--- src/rtl/lc3_seq_ctrl.sv ---
// LC-3 multi-cycle control sequencer (Moore FSM, all ISA except RTI).
// Latency: 5..9 cycles per instruction with zero-wait memory, +1 per not-ready access cycle.
// Backpressure: access states hold their request until mem_ready; optional timeout halts with bus_err.
module lc3_seq_ctrl #(
   parameter int MEM_WAIT_MAX = 0,
   parameter bit ENABLE_TRAP  = 1'b1
) (
   input  logic        clk,
   input  logic        rst,
   input  logic [15:0] instruction,
   input  logic        n,
   input  logic        z,
   input  logic        p,
   input  logic        mem_ready,
   output logic        marmux_sel,
   output logic [1:0]  pc_sel,
   output logic        addr1_sel,
   output logic [1:0]  addr2_sel,
   output logic [1:0]  bus_sel,
   output logic [1:0]  alu_op,
   output logic        sr1_sel,
   output logic        dr_sel,
   output logic        mdr_sel,
   output logic        mem_r_en,
   output logic        mem_w_en,
   output logic        reg_w_en,
   output logic        ld_pc,
   output logic        ld_ir,
   output logic        ld_cc,
   output logic        ld_mdr,
   output logic        ld_mar,
   output logic        halted,
   output logic        illegal,
   output logic        bus_err
);

   localparam logic [3:0] OP_BR  = 4'b0000, OP_ADD = 4'b0001, OP_LD  = 4'b0010, OP_ST  = 4'b0011,
                          OP_JSR = 4'b0100, OP_AND = 4'b0101, OP_LDR = 4'b0110, OP_STR = 4'b0111,
                          OP_NOT = 4'b1001, OP_LDI = 4'b1010, OP_STI = 4'b1011, OP_JMP = 4'b1100,
                          OP_LEA = 4'b1110, OP_TRAP = 4'b1111;

   localparam int CW = (MEM_WAIT_MAX > 1) ? $clog2(MEM_WAIT_MAX + 1) : 1;

   typedef enum logic [4:0] {
      S_RST, S_F0, S_F1, S_F2, S_DEC, S_ALU, S_BR, S_JMP, S_JSR, S_LEA,
      S_AGEN, S_RD, S_IND, S_WB, S_SDAT, S_WR, S_T0, S_T1, S_T2, S_HALT
   } state_t;

   // Where the shared read state goes once its access completes.
   typedef enum logic [1:0] {RET_WB, RET_IND, RET_T2} ret_t;

   state_t          state_q, state_d;
   ret_t            ret_q, ret_d;
   logic [CW-1:0]   wcnt_q, wcnt_d;
   logic            illegal_q, illegal_d;
   logic            bus_err_q, bus_err_d;

   logic [3:0]      opcode;
   logic            is_access;
   logic            timeout;
   logic            br_taken;
   logic            base_rel;
   logic            unused_ir;

   assign opcode    = instruction[15:12];
   assign is_access = (state_q == S_F1) || (state_q == S_RD) || (state_q == S_WR);
   // The limit is reached by the MEM_WAIT_MAX-th not-ready cycle; a ready cycle never times out.
   assign timeout   = (MEM_WAIT_MAX > 0) && is_access && !mem_ready &&
                      (32'(wcnt_q) == 32'(MEM_WAIT_MAX - 1));
   assign br_taken  = (n & instruction[11]) | (z & instruction[10]) | (p & instruction[9]);
   assign base_rel  = (opcode == OP_LDR) || (opcode == OP_STR);
   // Operand fields below bit 9 steer the datapath directly; the sequencer never looks at them.
   assign unused_ir = ^instruction[8:0];

   // State, return target, wait counter and sticky flags.
   always_ff @(posedge clk or posedge rst) begin
      if (rst) begin
         state_q   <= S_RST;
         ret_q     <= RET_WB;
         wcnt_q    <= '0;
         illegal_q <= 1'b0;
         bus_err_q <= 1'b0;
      end else begin
         state_q   <= state_d;
         ret_q     <= ret_d;
         wcnt_q    <= wcnt_d;
         illegal_q <= illegal_d;
         bus_err_q <= bus_err_d;
      end
   end

   // Next-state and Moore strobe decode (mem_ready only gates ld_mdr and the exit of access states).
   always_comb begin
      state_d    = state_q;
      ret_d      = ret_q;
      illegal_d  = illegal_q;
      bus_err_d  = bus_err_q;
      wcnt_d     = wcnt_q;
      marmux_sel = 1'b0;
      pc_sel     = 2'd0;
      addr1_sel  = 1'b0;
      addr2_sel  = 2'd0;
      bus_sel    = 2'd0;
      alu_op     = 2'd0;
      sr1_sel    = 1'b0;
      dr_sel     = 1'b0;
      mdr_sel    = 1'b0;
      mem_r_en   = 1'b0;
      mem_w_en   = 1'b0;
      reg_w_en   = 1'b0;
      ld_pc      = 1'b0;
      ld_ir      = 1'b0;
      ld_cc      = 1'b0;
      ld_mdr     = 1'b0;
      ld_mar     = 1'b0;
      halted     = 1'b0;
      illegal    = illegal_q;
      bus_err    = bus_err_q;

      case (state_q)
         S_RST: state_d = S_F0;
         S_F0: begin
            ld_mar  = 1'b1;
            ld_pc   = 1'b1;
            state_d = S_F1;
         end
         S_F1: begin
            mem_r_en = 1'b1;
            ld_mdr   = mem_ready;
            if (mem_ready) state_d = S_F2;
         end
         S_F2: begin
            bus_sel = 2'd3;
            ld_ir   = 1'b1;
            state_d = S_DEC;
         end
         S_DEC: begin
            case (opcode)
               OP_ADD, OP_AND, OP_NOT:                       state_d = S_ALU;
               OP_BR:                                        state_d = S_BR;
               OP_JMP:                                       state_d = S_JMP;
               OP_JSR:                                       state_d = S_JSR;
               OP_LEA:                                       state_d = S_LEA;
               OP_LD, OP_LDR, OP_LDI, OP_ST, OP_STR, OP_STI: state_d = S_AGEN;
               OP_TRAP: begin
                  if (ENABLE_TRAP) begin
                     state_d = S_T0;
                  end else begin
                     state_d   = S_HALT;
                     illegal_d = 1'b1;
                  end
               end
               default: begin
                  state_d   = S_HALT;
                  illegal_d = 1'b1;
               end
            endcase
         end
         S_ALU: begin
            bus_sel  = 2'd2;
            alu_op   = (opcode == OP_ADD) ? 2'd0 : ((opcode == OP_AND) ? 2'd1 : 2'd2);
            reg_w_en = 1'b1;
            ld_cc    = 1'b1;
            state_d  = S_F0;
         end
         S_BR: begin
            pc_sel    = 2'd1;
            addr2_sel = 2'd2;
            ld_pc     = br_taken;
            state_d   = S_F0;
         end
         S_JMP: begin
            ld_pc     = 1'b1;
            pc_sel    = 2'd1;
            addr1_sel = 1'b1;
            state_d   = S_F0;
         end
         S_JSR: begin
            reg_w_en  = 1'b1;
            dr_sel    = 1'b1;
            ld_pc     = 1'b1;
            pc_sel    = 2'd1;
            addr1_sel = ~instruction[11];
            addr2_sel = instruction[11] ? 2'd3 : 2'd0;
            state_d   = S_F0;
         end
         S_LEA: begin
            marmux_sel = 1'b1;
            addr2_sel  = 2'd2;
            bus_sel    = 2'd1;
            reg_w_en   = 1'b1;
            state_d    = S_F0;
         end
         S_AGEN: begin
            ld_mar     = 1'b1;
            bus_sel    = 2'd1;
            marmux_sel = 1'b1;
            addr1_sel  = base_rel;
            addr2_sel  = base_rel ? 2'd1 : 2'd2;
            ret_d      = ((opcode == OP_LDI) || (opcode == OP_STI)) ? RET_IND : RET_WB;
            state_d    = ((opcode == OP_ST) || (opcode == OP_STR)) ? S_SDAT : S_RD;
         end
         S_RD: begin
            mem_r_en = 1'b1;
            ld_mdr   = mem_ready;
            if (mem_ready) begin
               case (ret_q)
                  RET_IND: state_d = S_IND;
                  RET_T2:  state_d = S_T2;
                  default: state_d = S_WB;
               endcase
            end
         end
         S_IND: begin
            bus_sel = 2'd3;
            ld_mar  = 1'b1;
            if (opcode == OP_LDI) begin
               ret_d   = RET_WB;
               state_d = S_RD;
            end else begin
               state_d = S_SDAT;
            end
         end
         S_WB: begin
            bus_sel  = 2'd3;
            reg_w_en = 1'b1;
            ld_cc    = 1'b1;
            state_d  = S_F0;
         end
         S_SDAT: begin
            sr1_sel = 1'b1;
            alu_op  = 2'd3;
            bus_sel = 2'd2;
            ld_mdr  = 1'b1;
            mdr_sel = 1'b1;
            state_d = S_WR;
         end
         S_WR: begin
            mem_w_en = 1'b1;
            if (mem_ready) state_d = S_F0;
         end
         S_T0: begin
            reg_w_en = 1'b1;
            dr_sel   = 1'b1;
            state_d  = S_T1;
         end
         S_T1: begin
            bus_sel = 2'd1;
            ld_mar  = 1'b1;
            ret_d   = RET_T2;
            state_d = S_RD;
         end
         S_T2: begin
            bus_sel = 2'd3;
            ld_pc   = 1'b1;
            pc_sel  = 2'd2;
            state_d = S_F0;
         end
         S_HALT: halted = 1'b1;
         default: state_d = S_RST;
      endcase

      if (timeout) begin
         state_d   = S_HALT;
         bus_err_d = 1'b1;
      end

      // Counter restarts on every state change, so each access begins from zero.
      if (state_d != state_q) begin
         wcnt_d = '0;
      end else if ((MEM_WAIT_MAX > 0) && is_access && !mem_ready) begin
         wcnt_d = wcnt_q + CW'(1);
      end
   end

endmodule

--- config.mk ---
export PLATFORM = ihp-sg13g2
export DESIGN_NAME = lc3_seq_ctrl
export DESIGN_NICKNAME = d
export VERILOG_FILES = /design/src/rtl/lc3_seq_ctrl.sv
export SDC_FILE = /design/constraint.sdc
export NUM_CORES = 1
export LEC_CHECK = 0
export ABC_AREA = 1
export BUFFER_PORTS_ARGS = -buffer_cell sg13g2_buf_2
export CORE_AREA = 25 25 88 91
export CTS_CLUSTER_DIAMETER = 60
export CTS_CLUSTER_SIZE = 6
export DETAILED_ROUTE_END_ITERATION = 16
export DIE_AREA = 0 0 113 116
export HOLD_SLACK_MARGIN = 0.06
export PLACE_DENSITY = 0.74
export SYNTH_ARGS = -nofsm -noshare
export SYNTH_HDL_FRONTEND = slang
export SYNTH_SLANG_ARGS = --single-unit
--- constraint.sdc ---
create_clock -name clk -period 1.1 [get_ports clk]
set_input_delay 0.11 -clock clk [delete_from_list [all_inputs] [get_ports clk]]
set_output_delay 0.11 -clock clk [all_outputs]
set_load 0.02 [all_outputs]
======== After elaboration in Yosys (flattened, before gate mapping) ========
Cells that the tools add are included.
operators by class
  equal/unequal tests ..................... 38
  mux-type cells .......................... 32
  bitwise operators ....................... 8
  reductions and logical operators ........ 25
operators with widths
  operator            number
  $pmux 5 s13         1
  $eq 5x4->1 const B  8
  $pmux 5 s7          1
  $eq 4x4->1 const B  6
  $eq 5x3->1 const B  4
  $eq 5x5->1 const B  4
  $pmux 2 s3          3
  $eq 4x3->1 const B  4
  $mux 5              3
  $reduce_or 14->1    1
  $reduce_or 2->1     6
  $reduce_or 4->1     3
  $mux 1              11
  $eq 5x2->1 const B  2
  $mux 2              5
  $pmux 5 s2          1
  $reduce_or 3->1     3
  $eq 4x2->1 const B  2
  $ne 2x2->1 const B  4
  $pmux 2 s2          2
  $reduce_or 8->1     1
  $mux 3              2
  $reduce_or 6->1     1
  $eq 5x1->1 const B  1
  other kinds (15)    24
word-level totals
  register bits ........................... 8
  input port bits ......................... 22
  output and inout bits ................... 24
  word-level logic and storage cells ...... 106

======== Longest topological paths before layout ========
Gate-level depths: netlist of run 1.
  depth after elaboration ................. 4
  gate-level depth with buffers ........... 11
  depth with buffers taken out ............ 11

======== Worst setup path before layout of run 1 ========
Ideal clock, no wire load.
  kind .................................... register to register
  from .................................... reg state_q[3]
  to ...................................... reg state_q[1]
  setup time .............................. 0.121 ns
  arrival time ............................ 0.889 ns
  data required time ...................... 0.979 ns
  path slack .............................. 0.090 ns
  cell stages (with the launch flop) ...... 8
  path buffers ............................ 1
  clock period less this slack ............ 1.010 ns
  cells stage by stage .................... dfrbpq_1 > buf_8 > nand3_1 > nor2_1 > inv_1 > nand3_1 > nor3_1 > nand3_1
between the ends
  longest elaborated chain between the ends .. 3
  elaborated cells between the ends (all ways) .. 27
  those cells by class .................... eq/ne: 22; mux: 1; bitwise: 1; reduce/logical: 3
ends and longest elaborated chain
  item                                                            line  text
  from (decl)                                                     52    state_t state_q, state_d;
  from (signal assigned)                                          84    state_q <= state_d;
  $eq 5x5->1, or another cell as far along                        120   case (state_q)
  $reduce_or 8->1 (no source line), or another cell as far along  --
  $pmux 5 s13 or $reduce_and 4->1 (tied branches)                 --
Parallel ways exist; a longest one is shown, timed or not.
A chain may end at the register's enable or synchronous reset.

======== Worst setup path after layout of run 1 ========
  from .................................... reg state_q[3]
  to ...................................... out addr1_sel
between the ends
  longest elaborated chain between the ends .. 2
  elaborated cells between the ends (all ways) .. 4
  those cells by class .................... eq/ne: 3; mux: 1
ends and longest elaborated chain
  item                                      line  text
  $eq 5x4->1 or $eq 5x3->1 (tied branches)  120
  $pmux 1 s3 *                              120
  to (decl)                                 17    output logic addr1_sel,
Every way passes the cells marked *; elsewhere a longest branch is shown, timed or not.

==> impl_metrics.py, run 1 <==
metrics = {
    "outcome": {
        "status": "finished with violations",
        "failed_checks": "negative setup slack",
    },
    "cts": {
        "insertion_delay_ns": 0.16,
        "cts.clk_slew.worst_paths_ns": 0.04,
        "htreeDepth": 1,
        "clockRootBuffer": "buf_2",
        "hold_buffers": 0,
        "cts.sinks": 8,
        "tritoncts": "done",
        "clockBufferDepth": 2,
        "cts_inserted_buffers": 3,
    },
    "timing": {
        "hold_viol_final": 0,
        "setup_viol": 18,
        "tightest_slew_ns": 0.206,
        "clock_skew_ns": 0.00163,
        "period_needed_ns": 1.15,
        "finalSetupTns_ns": -0.592,
        "holdWs_ns": 0.201,
        "drv_fanout": 0,
        "grt_setup_unrepaired": "true",
        "drv_slew": 0,
        "fmax_mhz": 872,
        "fin_crit_sh_pct": 104,
        "slew_headroom_pct": 91.8,
        "finalWorstSetupSlack_ns": -0.0473,
    },
    "synth": {
        "yosys.area.top_type_share_pct": 22.0,
        "ys_warn_count": 1,
        "seq_area_frac_synth_pct": 22.0,
        "yosysUniqueCellTypes": 24,
        "syn-num-nets": 201,
        "syn_avg_cell_area_um2": 9.95,
        "yosysTopAreaCell": "dfrbpq_1",
        "synth_area_leaders": "dfrbpq_1, nand2_1, nand3_1",
        "ys_ff_latch": 8,
        "netlist_instances": 179,
        "syn_area_mm2": 0.00178,
    },
    "cells_and_area": {
        "nNetsFinal": 289,
        "diodes": 0,
        "final_cells": 265,
        "drive_above_1_share_pct": 38.5,
        "syn_to_final_growth_pct": 51.3,
        "finalInstanceArea_mm2": 0.00270,
    },
    "die": {
        "rows": 17,
        "die_area_mm2": 0.0131,
        "die_width_um": 113,
        "die_y_um": 116,
        "fp.coreArea_mm2": 0.00401,
        "nWellTaps": 0,
        "initial_core_util_pct": 44.4,
        "pin_count": 46,
    },
    "route": {
        "antenna_left": 0,
        "drcViolationCount": 0,
        "drt-vias-per-instance": 5.29,
        "wire_per_inst_um": 20.2,
        "vias": 1401,
        "dr.pass1.iters": 4,
        "drtIter0Drc": 116,
        "drt_wl_total_um": 5360,
    },
    "grt": {
        "grt.busiest_layer": "Metal2",
        "antenna_found_initial": 0,
        "grt_use_metal3_pct": 7.19,
        "metal2_usage_pct": 15.0,
        "grtUsagemetal4_pct": 0.0703,
        "grt_max_degree": 9,
        "grt_overflow_total": 0,
        "grt_use_total_pct": 5.36,
        "grt_pass1_vias": 1287,
        "grt_pass1_wl_um": 7910,
    },
    "pwr": {
        "cellPowerDensity_mw_per_mm2": 920,
        "ir_drop_mv": 13.6,
        "p_leak_uw": 0.102,
    },
    "critical_path": {
        "worstSetupStartpointType": "register",
        "cp_max_fo": 5,
        "reg2reg_slack_ns": -0.05,
        "crit_path_end_kind": "output pin",
        "r2r-start": "state_q[3]",
        "worst_ep_arrival_time_ns": 1.04,
        "r2r.worst_path.cells": 7,
        "worst_r2r_endpoint": "state_q[4]",
        "worstSetupStartpoint": "state_q[3]",
        "crit_type": "reg -> out",
        "crit_path_end": "addr1_sel",
        "worstPathRequired_ns": 0.99,
    },
    "place": {
        "dp_slack_ns": 0.00552,
        "hpwlAfterDp_um": 3940,
        "dp_cells": 228,
        "gp_congestion": 0.492,
        "place_area_mm2": 0.00221,
        "io_buffers": 35,
    },
    "flow_run": {
        "maxCapViolations": 0,
    },
    "hold_path": {
        "hold-path-cell-count": 3,
        "hp-class": "in -> reg",
    },
}
==> per-layer routing <==
metal,vias to the layer above,routed length (um)
Metal1,743,-
Metal2,618,3260
Metal3,40,1840
Metal4,0,247
Metal5,-,0
==> logic make-up (layout without fill, tap and decap cells) <==
group,after synthesis,count (layout),synth area share (%)
simple gates,121,121,57.4
buf+inv,34,120,11.9
compound gates,15,15,8.25
flops,8,8,22.0
other cells,1,1,0.407
==> layout by cell type (no fill, tap or decap), types with 2 or more instances in the layout <==
| master | count |
|---|---|
| nor3_1 | 8 |
| inv_2 | 9 |
| buf_8 | 6 |
| dfrbpq_1 | 3 |
| nand2b_1 | 8 |
| dfrbpq_2 | 5 |
| nand4_1 | 3 |
| nor2b_1 | 2 |
| buf_4 | 2 |
| nand2_2 | 14 |
| nor2_1 | 11 |
| inv_1 | 21 |
| nor2_2 | 13 |
| a21oi_1 | 5 |
| nand3_1 | 20 |
| buf_1 | 36 |
| o21ai_1 | 6 |
| nand2_1 | 36 |
| buf_2 | 45 |
| a21oi_2 | 3 |
==> per-stage QoR <==
| step | util [%] | total power, uW |
|---|---|---|
| detailed placement | 55.1 | 1910 |
| global route | 67.2 | 2670 |
| finish | 67.2 | 2480 |
| floorplan | - | 1470 |
| CTS | 62.2 | 2270 |
| global placement | 55.1 | 1910 |
==> cell type report <==
cell class / instances / area [um2]
tie: 1 / 7.26
timing repair buffer: 86 / 813
clock buffer: 3 / 27.2
inverter: 31 / 191
fill: 219 / 1310
sequential: 8 / 401
multi-input combinational: 136 / 1260
==> report_power, final <==
part	switching (uW)	internal (uW)
registers	97.2	594
logic	932	744
clock network	59.9	53.8
==> registers in the layout, summed over array words and instances, names as in the netlist <==
name	cells
ret_q	2
state_q	5
illegal	1
==> cells in the mapped netlist <==
library cell,instances
or2_1,1
nor3_1,8
buf_8,1
buf_1,2
nor2_2,7
nand2_2,3
tielo,1
a21oi_1,7
dfrbpq_1,8
nand2_1,47
nor2_1,17
nand3b_1,1
nand2b_2,1
nand2b_1,8
nor2b_1,3
o21ai_1,6
nor3_2,1
nand3_1,20
a221oi_1,1
inv_1,28
a21oi_2,1
nor4_1,1
inv_2,3
nand4_1,3
==> worst max-delay path, stage by stage (launching register included) <==
cell	delay (ns)
dfrbpq_2	0.22
buf_8	0.09
nor3_2	0.19
nand2_2	0.10
buf_1	0.08
buf_1	0.06
nand3_1	0.04
buf_2	0.11
==> how the worst min path moves through the flow <==
stage	start	endpoint	slack (ns)
final	instruction[15]	ret_q[0]	0.20
after global routing	instruction[15]	ret_q[0]	0.23
after CTS	instruction[15]	ret_q[0]	0.21
after detailed placement	illegal	illegal	0.27
after global placement	illegal	illegal	0.27
after floorplan	instruction[15]	ret_q[0]	0.23
==> what timing repair did <==
item | CTS | global route
setup buffers | 21 | 15
resized for setup | 23 | 27
pin swaps | 13 | 21
setup endpoints to repair | 14 | 27
No activity file was read; power rests on OpenSTA's default activity.
==> run 2, diff against run 1 <==
--- a/config.mk
+++ b/config.mk
@@ -7,6 +7,7 @@
 export LEC_CHECK = 0
 export ABC_AREA = 1
 export BUFFER_PORTS_ARGS = -buffer_cell sg13g2_buf_2
+export CAP_MARGIN = 15
 export CORE_AREA = 25 25 88 91
 export CTS_CLUSTER_DIAMETER = 60
 export CTS_CLUSTER_SIZE = 6
@@ -17,3 +18,4 @@
 export SYNTH_ARGS = -nofsm -noshare
 export SYNTH_HDL_FRONTEND = slang
 export SYNTH_SLANG_ARGS = --single-unit
+export TNS_END_PERCENT = 50
==> impl_metrics.py, run 2 (synthesized netlist as in run 1, its figures left out) <==
metrics = {
    "pwr": {
        "p_leak_uw": 0.104,
        "ir_drop_mv": 13.9,
        "p_clk_share_pct": 4.7,
        "total_power_uw": 2410,
        "switchingPower_uw": 1060,
        "seqPwrFrac_pct": 28.6,
        "cellPowerDensity_mw_per_mm2": 924,
        "pwr-share-comb_pct": 66.7,
        "p_sw_share_pct": 43.9,
        "p_int_uw": 1350,
    },
    "cts": {
        "clockBufferDepth": 2,
        "cts_inserted_buffers": 3,
        "cts.clk_slew.worst_paths_ns": 0.04,
        "insertion_delay_ns": 0.15,
        "htreeDepth": 1,
        "cts.sinks": 8,
        "tritoncts": "done",
        "hold_buffers": 0,
        "clockRootBuffer": "buf_2",
    },
    "die": {
        "die_y_um": 116,
        "fp.coreArea_mm2": 0.00401,
        "die_area_mm2": 0.0131,
        "nWellTaps": 0,
        "pin_count": 46,
        "rows": 17,
        "die_width_um": 113,
        "initial_core_util_pct": 44.4,
    },
    "timing": {
        "finalSetupTns_ns": -0.328,
        "hold_viol_final": 0,
        "finalWorstSetupSlack_ns": -0.0398,
        "clock_skew_ns": 0.00159,
        "tightest_slew_ns": 0.242,
        "setup_viol": 15,
        "grt_setup_unrepaired": "true",
        "drv_slew": 0,
        "fmax_mhz": 877,
        "period_needed_ns": 1.14,
        "slew_headroom_pct": 90.4,
        "fin_crit_sh_pct": 104,
        "drv_fanout": 0,
    },
    "critical_path": {
        "reg2reg_slack_ns": -0.04,
        "worstSetupStartpointType": "register",
        "crit_type": "reg -> reg",
        "worstPathRequired_ns": 1.14,
        "crit_path_end_kind": "register",
        "cp_max_fo": 5,
        "worst_ep_arrival_time_ns": 1.18,
    },
    "route": {
        "drtIter0Drc": 158,
        "drt_wl_total_um": 5190,
        "drt-vias-per-instance": 5.35,
        "wl_metal3_um": 1800,
        "dr.pass1.iters": 4,
        "antenna_left": 0,
        "wire_per_inst_um": 20.0,
        "drcViolationCount": 0,
        "vias": 1385,
        "wl_metal2_um": 3100,
        "wl_metal4_um": 290,
    },
    "cells_and_area": {
        "layout_commonest_cell": "buf_2",
        "drive_above_1_share_pct": 37.8,
        "diodes": 0,
        "mostFrequentLayoutCells": "buf_2, nand2_1, buf_1",
        "fin_util_pct": 65.1,
        "nNetsFinal": 283,
        "syn_to_final_growth_pct": 46.5,
        "regMostFlops": "state_q",
        "largest_register_ffs": 5,
        "finalInstanceArea_mm2": 0.00261,
    },
    "flow_run": {
        "maxCapViolations": 0,
    },
    "grt": {
        "grt_pass1_wl_um": 7880,
        "grt_overflow_total": 0,
        "grt_use_total_pct": 5.34,
        "antenna_found_initial": 0,
        "grt_pass1_vias": 1285,
        "grt_max_degree": 9,
    },
    "outcome": {
        "failed_checks": "negative setup slack",
        "status": "finished with violations",
    },
    "place": {
        "place_area_mm2": 0.00221,
        "dp_slack_ns": 0.00552,
        "hpwlAfterDp_um": 3940,
        "io_buffers": 35,
        "gp_congestion": 0.492,
    },
    "hold_path": {
        "hp-class": "in -> reg",
    },
}
run 2: metrics by stage:
| step | hold WS (ns) | cells |
|---|---|---|
| 3_3_place_gp | 0.273 | 228 |
| 3_5_place_dp | 0.275 | 228 |
| 2_1_floorplan | 0.235 | 179 |
| 6_report | 0.202 | 259 |
| 4_1_cts | 0.207 | 250 |
| 5_1_grt | 0.225 | 259 |
run 2: critical path, cell delays in order, from the launching register on:
cell      delay, ns
dfrbpq_2       0.22
buf_8          0.09
nor3_2         0.18
buf_1          0.12
nand2_2        0.07
nor2_2         0.06
nand2_2        0.07
inv_2          0.05
nor2_2         0.04
nand2_2        0.03
nand2_2        0.05
nand2_1        0.03
run 2: final timing paths:
kind                                 start          to  cells past startpoint
setup / recovery                state_q[3]  state_q[0]                     11
hold / removal             instruction[15]    ret_q[0]                      3
setup reg to reg                state_q[3]  state_q[0]                     11
hold reg to reg                    illegal     illegal                      1
max in group asynchronous              rst  state_q[4]                      2
min in group asynchronous              rst  state_q[1]                      2
run 2: final cells by class:
| class | instances | area [um2] |
|---|---|---|
| Clock buffer | 3 | 27.2 |
| Fill cell | 229 | 1400 |
| Inverter | 31 | 191 |
| Multi-Input combinational cell | 136 | 1250 |
| Sequential cell | 8 | 401 |
| Tie cell | 1 | 7.26 |
| Timing Repair Buffer | 80 | 737 |
run 2: repair_timing:
item / CTS / global route
setup buffers: 20 / 10
gates resized for setup: 22 / 22
pin swaps: 13 / 23
setup endpoints to repair: 14 / 26
cloned: 0 / 0
run 2: power by group through the flow:
stage	logic (uW)	registers (uW)	clock network [uW]
final	1610	690	113
after global placement	1220	688	0
after CTS	1440	686	116
after floorplan	797	670	0
after detailed placement	1220	688	0
after global routing	1770	703	128
run 2: routing by layer:
layer   global-route usage (%)  part of all wire, %  vias to the layer above
Metal4                       0                  5.6                        0
Metal3                    7.17                   35                       49
Metal5                       0                    0                        -
Metal2                    15.0                   60                      605
Metal1                       -                    -                      731
==> run 3, diff against run 2 <==
==> constraint.sdc (replaced) <==
create_clock -name clk -period 1.2 [get_ports clk]
set_input_delay 0.12 -clock clk [delete_from_list [all_inputs] [get_ports clk]]
set_output_delay 0.12 -clock clk [all_outputs]
set_load 0.02 [all_outputs]
==> impl_metrics.py, run 3 (synthesized netlist as in run 1, its figures left out) <==
metrics = {
    "outcome": {
        "status": "complete, no violations",
    },
    "hold_path": {
        "hold_end": "ret_q[0]",
        "worstHoldStart": "instruction[15]",
        "hp-class": "in -> reg",
        "hold-path-cell-count": 3,
    },
    "cts": {
        "htreeDepth": 1,
        "insertion_delay_ns": 0.15,
        "clockBufferDepth": 2,
        "cts_inserted_buffers": 3,
        "tritoncts": "done",
        "cts.sinks": 8,
        "cts.clk_slew.worst_paths_ns": 0.04,
        "hold_buffers": 0,
        "clockRootBuffer": "buf_2",
    },
    "route": {
        "drcViolationCount": 0,
        "drt-vias-per-instance": 5.25,
        "wl_metal2_um": 3040,
        "wl_metal3_um": 1750,
        "vias": 1296,
        "dr.pass1.iters": 4,
        "drt_wl_total_um": 4930,
        "wl_metal4_um": 143,
        "antenna_left": 0,
        "drtIter0Drc": 84,
        "wire_per_inst_um": 20.0,
    },
    "critical_path": {
        "path_delay_family": "simple AND/OR/NAND/NOR gates",
        "worst_r2r_endpoint": "state_q[2]",
        "r2r.worst_path.cells": 11,
        "crit_type": "reg -> out",
        "worst-path-stages": 5,
        "slowest_delay_ns": 0.24,
        "cp_max_fo": 8,
        "worst_ep_arrival_time_ns": 1.07,
        "reg2reg_slack_ns": 0.06,
        "cp_cell_sequence": "buf_8 -> nor3_2 -> nand2_2 -> o21ai_1 -> buf_2",
        "crit_path_end_kind": "output pin",
        "cpMaxStageDelayCell": "dfrbpq_2",
        "worstSetupStartpointType": "register",
        "worstPathRequired_ns": 1.08,
        "r2r-start": "state_q[1]",
        "path_buf_inv": 2,
    },
    "cells_and_area": {
        "largest_register_ffs": 5,
        "diodes": 0,
        "regMostFlops": "state_q",
        "drive_above_1_share_pct": 33.6,
        "layout_commonest_cell": "nand2_1",
        "fin_util_pct": 61.5,
        "nNetsFinal": 271,
        "fillers": 253,
        "mostFrequentLayoutCells": "nand2_1, buf_2, buf_1",
        "final_cells": 247,
        "syn_to_final_growth_pct": 38.5,
    },
    "die": {
        "fp.coreArea_mm2": 0.00401,
        "die_area_mm2": 0.0131,
        "initial_core_util_pct": 44.4,
        "rows": 17,
        "die_y_um": 116,
        "pin_count": 46,
        "nWellTaps": 0,
        "die_width_um": 113,
    },
    "grt": {
        "antenna_found_initial": 0,
        "grt_use_total_pct": 4.84,
        "grt_pass1_vias": 1199,
        "grt_pass1_wl_um": 7190,
        "grt_overflow_total": 0,
        "grt_max_degree": 9,
    },
    "place": {
        "dp_slack_ns": 0.0955,
        "hpwlAfterDp_um": 3880,
        "dp_cells": 220,
        "io_buffers": 35,
        "gp_congestion": 0.487,
    },
    "timing": {
        "finalSetupTns_ns": 0,
        "slew_headroom_pct": 91.3,
        "clock_skew_ns": 0.00146,
        "drv_slew": 0,
        "tightest_slew_ns": 0.218,
        "grt_setup_unrepaired": "true",
        "hold_viol_final": 0,
        "finalWorstSetupSlack_ns": 0.0109,
        "drv_fanout": 0,
        "fmax_mhz": 841,
        "period_needed_ns": 1.19,
        "setup_viol": 0,
        "fin_crit_sh_pct": 99.1,
    },
    "flow_run": {
        "maxCapViolations": 0,
    },
    "pwr": {
        "ir_drop_mv": 10.8,
        "cellPowerDensity_mw_per_mm2": 852,
        "p_leak_uw": 0.107,
    },
}
-- run 3: changes by cell type in the layout (fill, tap and decap cells not counted), sizes merged --
cell | previous run | this run
buf | 83 | 71
-- run 3: tightest hold or removal path, cell delays in order --
cell and delay (ns):
buf_2 0.09, nand3_1 0.07, o21ai_1 0.06
-- run 3: what timing repair did --
action,in CTS,in global routing
setup buffers,1,23
setup endpoints to repair,8,22
pin swaps,3,19
resized for setup,6,27
-- run 3: layout make-up --
| class | count | area (um2) | area share (%) |
|---|---|---|---|
| multi-input cells | 136 | 1220 | 49.6 |
| repair buffers | 68 | 617 | 25.0 |
| flip-flops and latches | 8 | 401 | 16.3 |
| inverters | 31 | 191 | 7.72 |
| clock buffers | 3 | 27.2 | 1.10 |
| tie cells | 1 | 7.26 | 0.294 |
-- run 3: worst max path at each step --
stage | endpoint | start
floorplan | state_q[1] | state_q[3]
global placement | alu_op[1] | state_q[1]
detailed placement | alu_op[0] | state_q[2]
CTS | ld_pc | state_q[3]
global route | addr1_sel | state_q[1]
finish | alu_op[0] | state_q[3]
-- run 3: routing by layer --
layer	GRT usage, %	up-vias	share of wire (%)
Metal1	-	701	-
Metal2	13.3	568	62
Metal3	6.72	27	35
Metal4	0	0	2.9
Metal5	0	-	0
-- run 3: report_power, final --
group	internal, uW	switching [uW]
clock network	49.3	52.4
logic	574	792
registers	545	89.3
-- run 3: through the flow --
| step | power (uW) | hold WS [ns] | instance area [um2] |
|---|---|---|---|
| after floorplan | 1340 | 0.245 | 1780 |
| after detailed placement | 1710 | 0.279 | 2130 |
| after global placement | 1700 | 0.276 | 2130 |
| after CTS | 1840 | 0.221 | 2180 |
| final | 2100 | 0.216 | 2470 |
| after global routing | 2270 | 0.227 | 2470 |
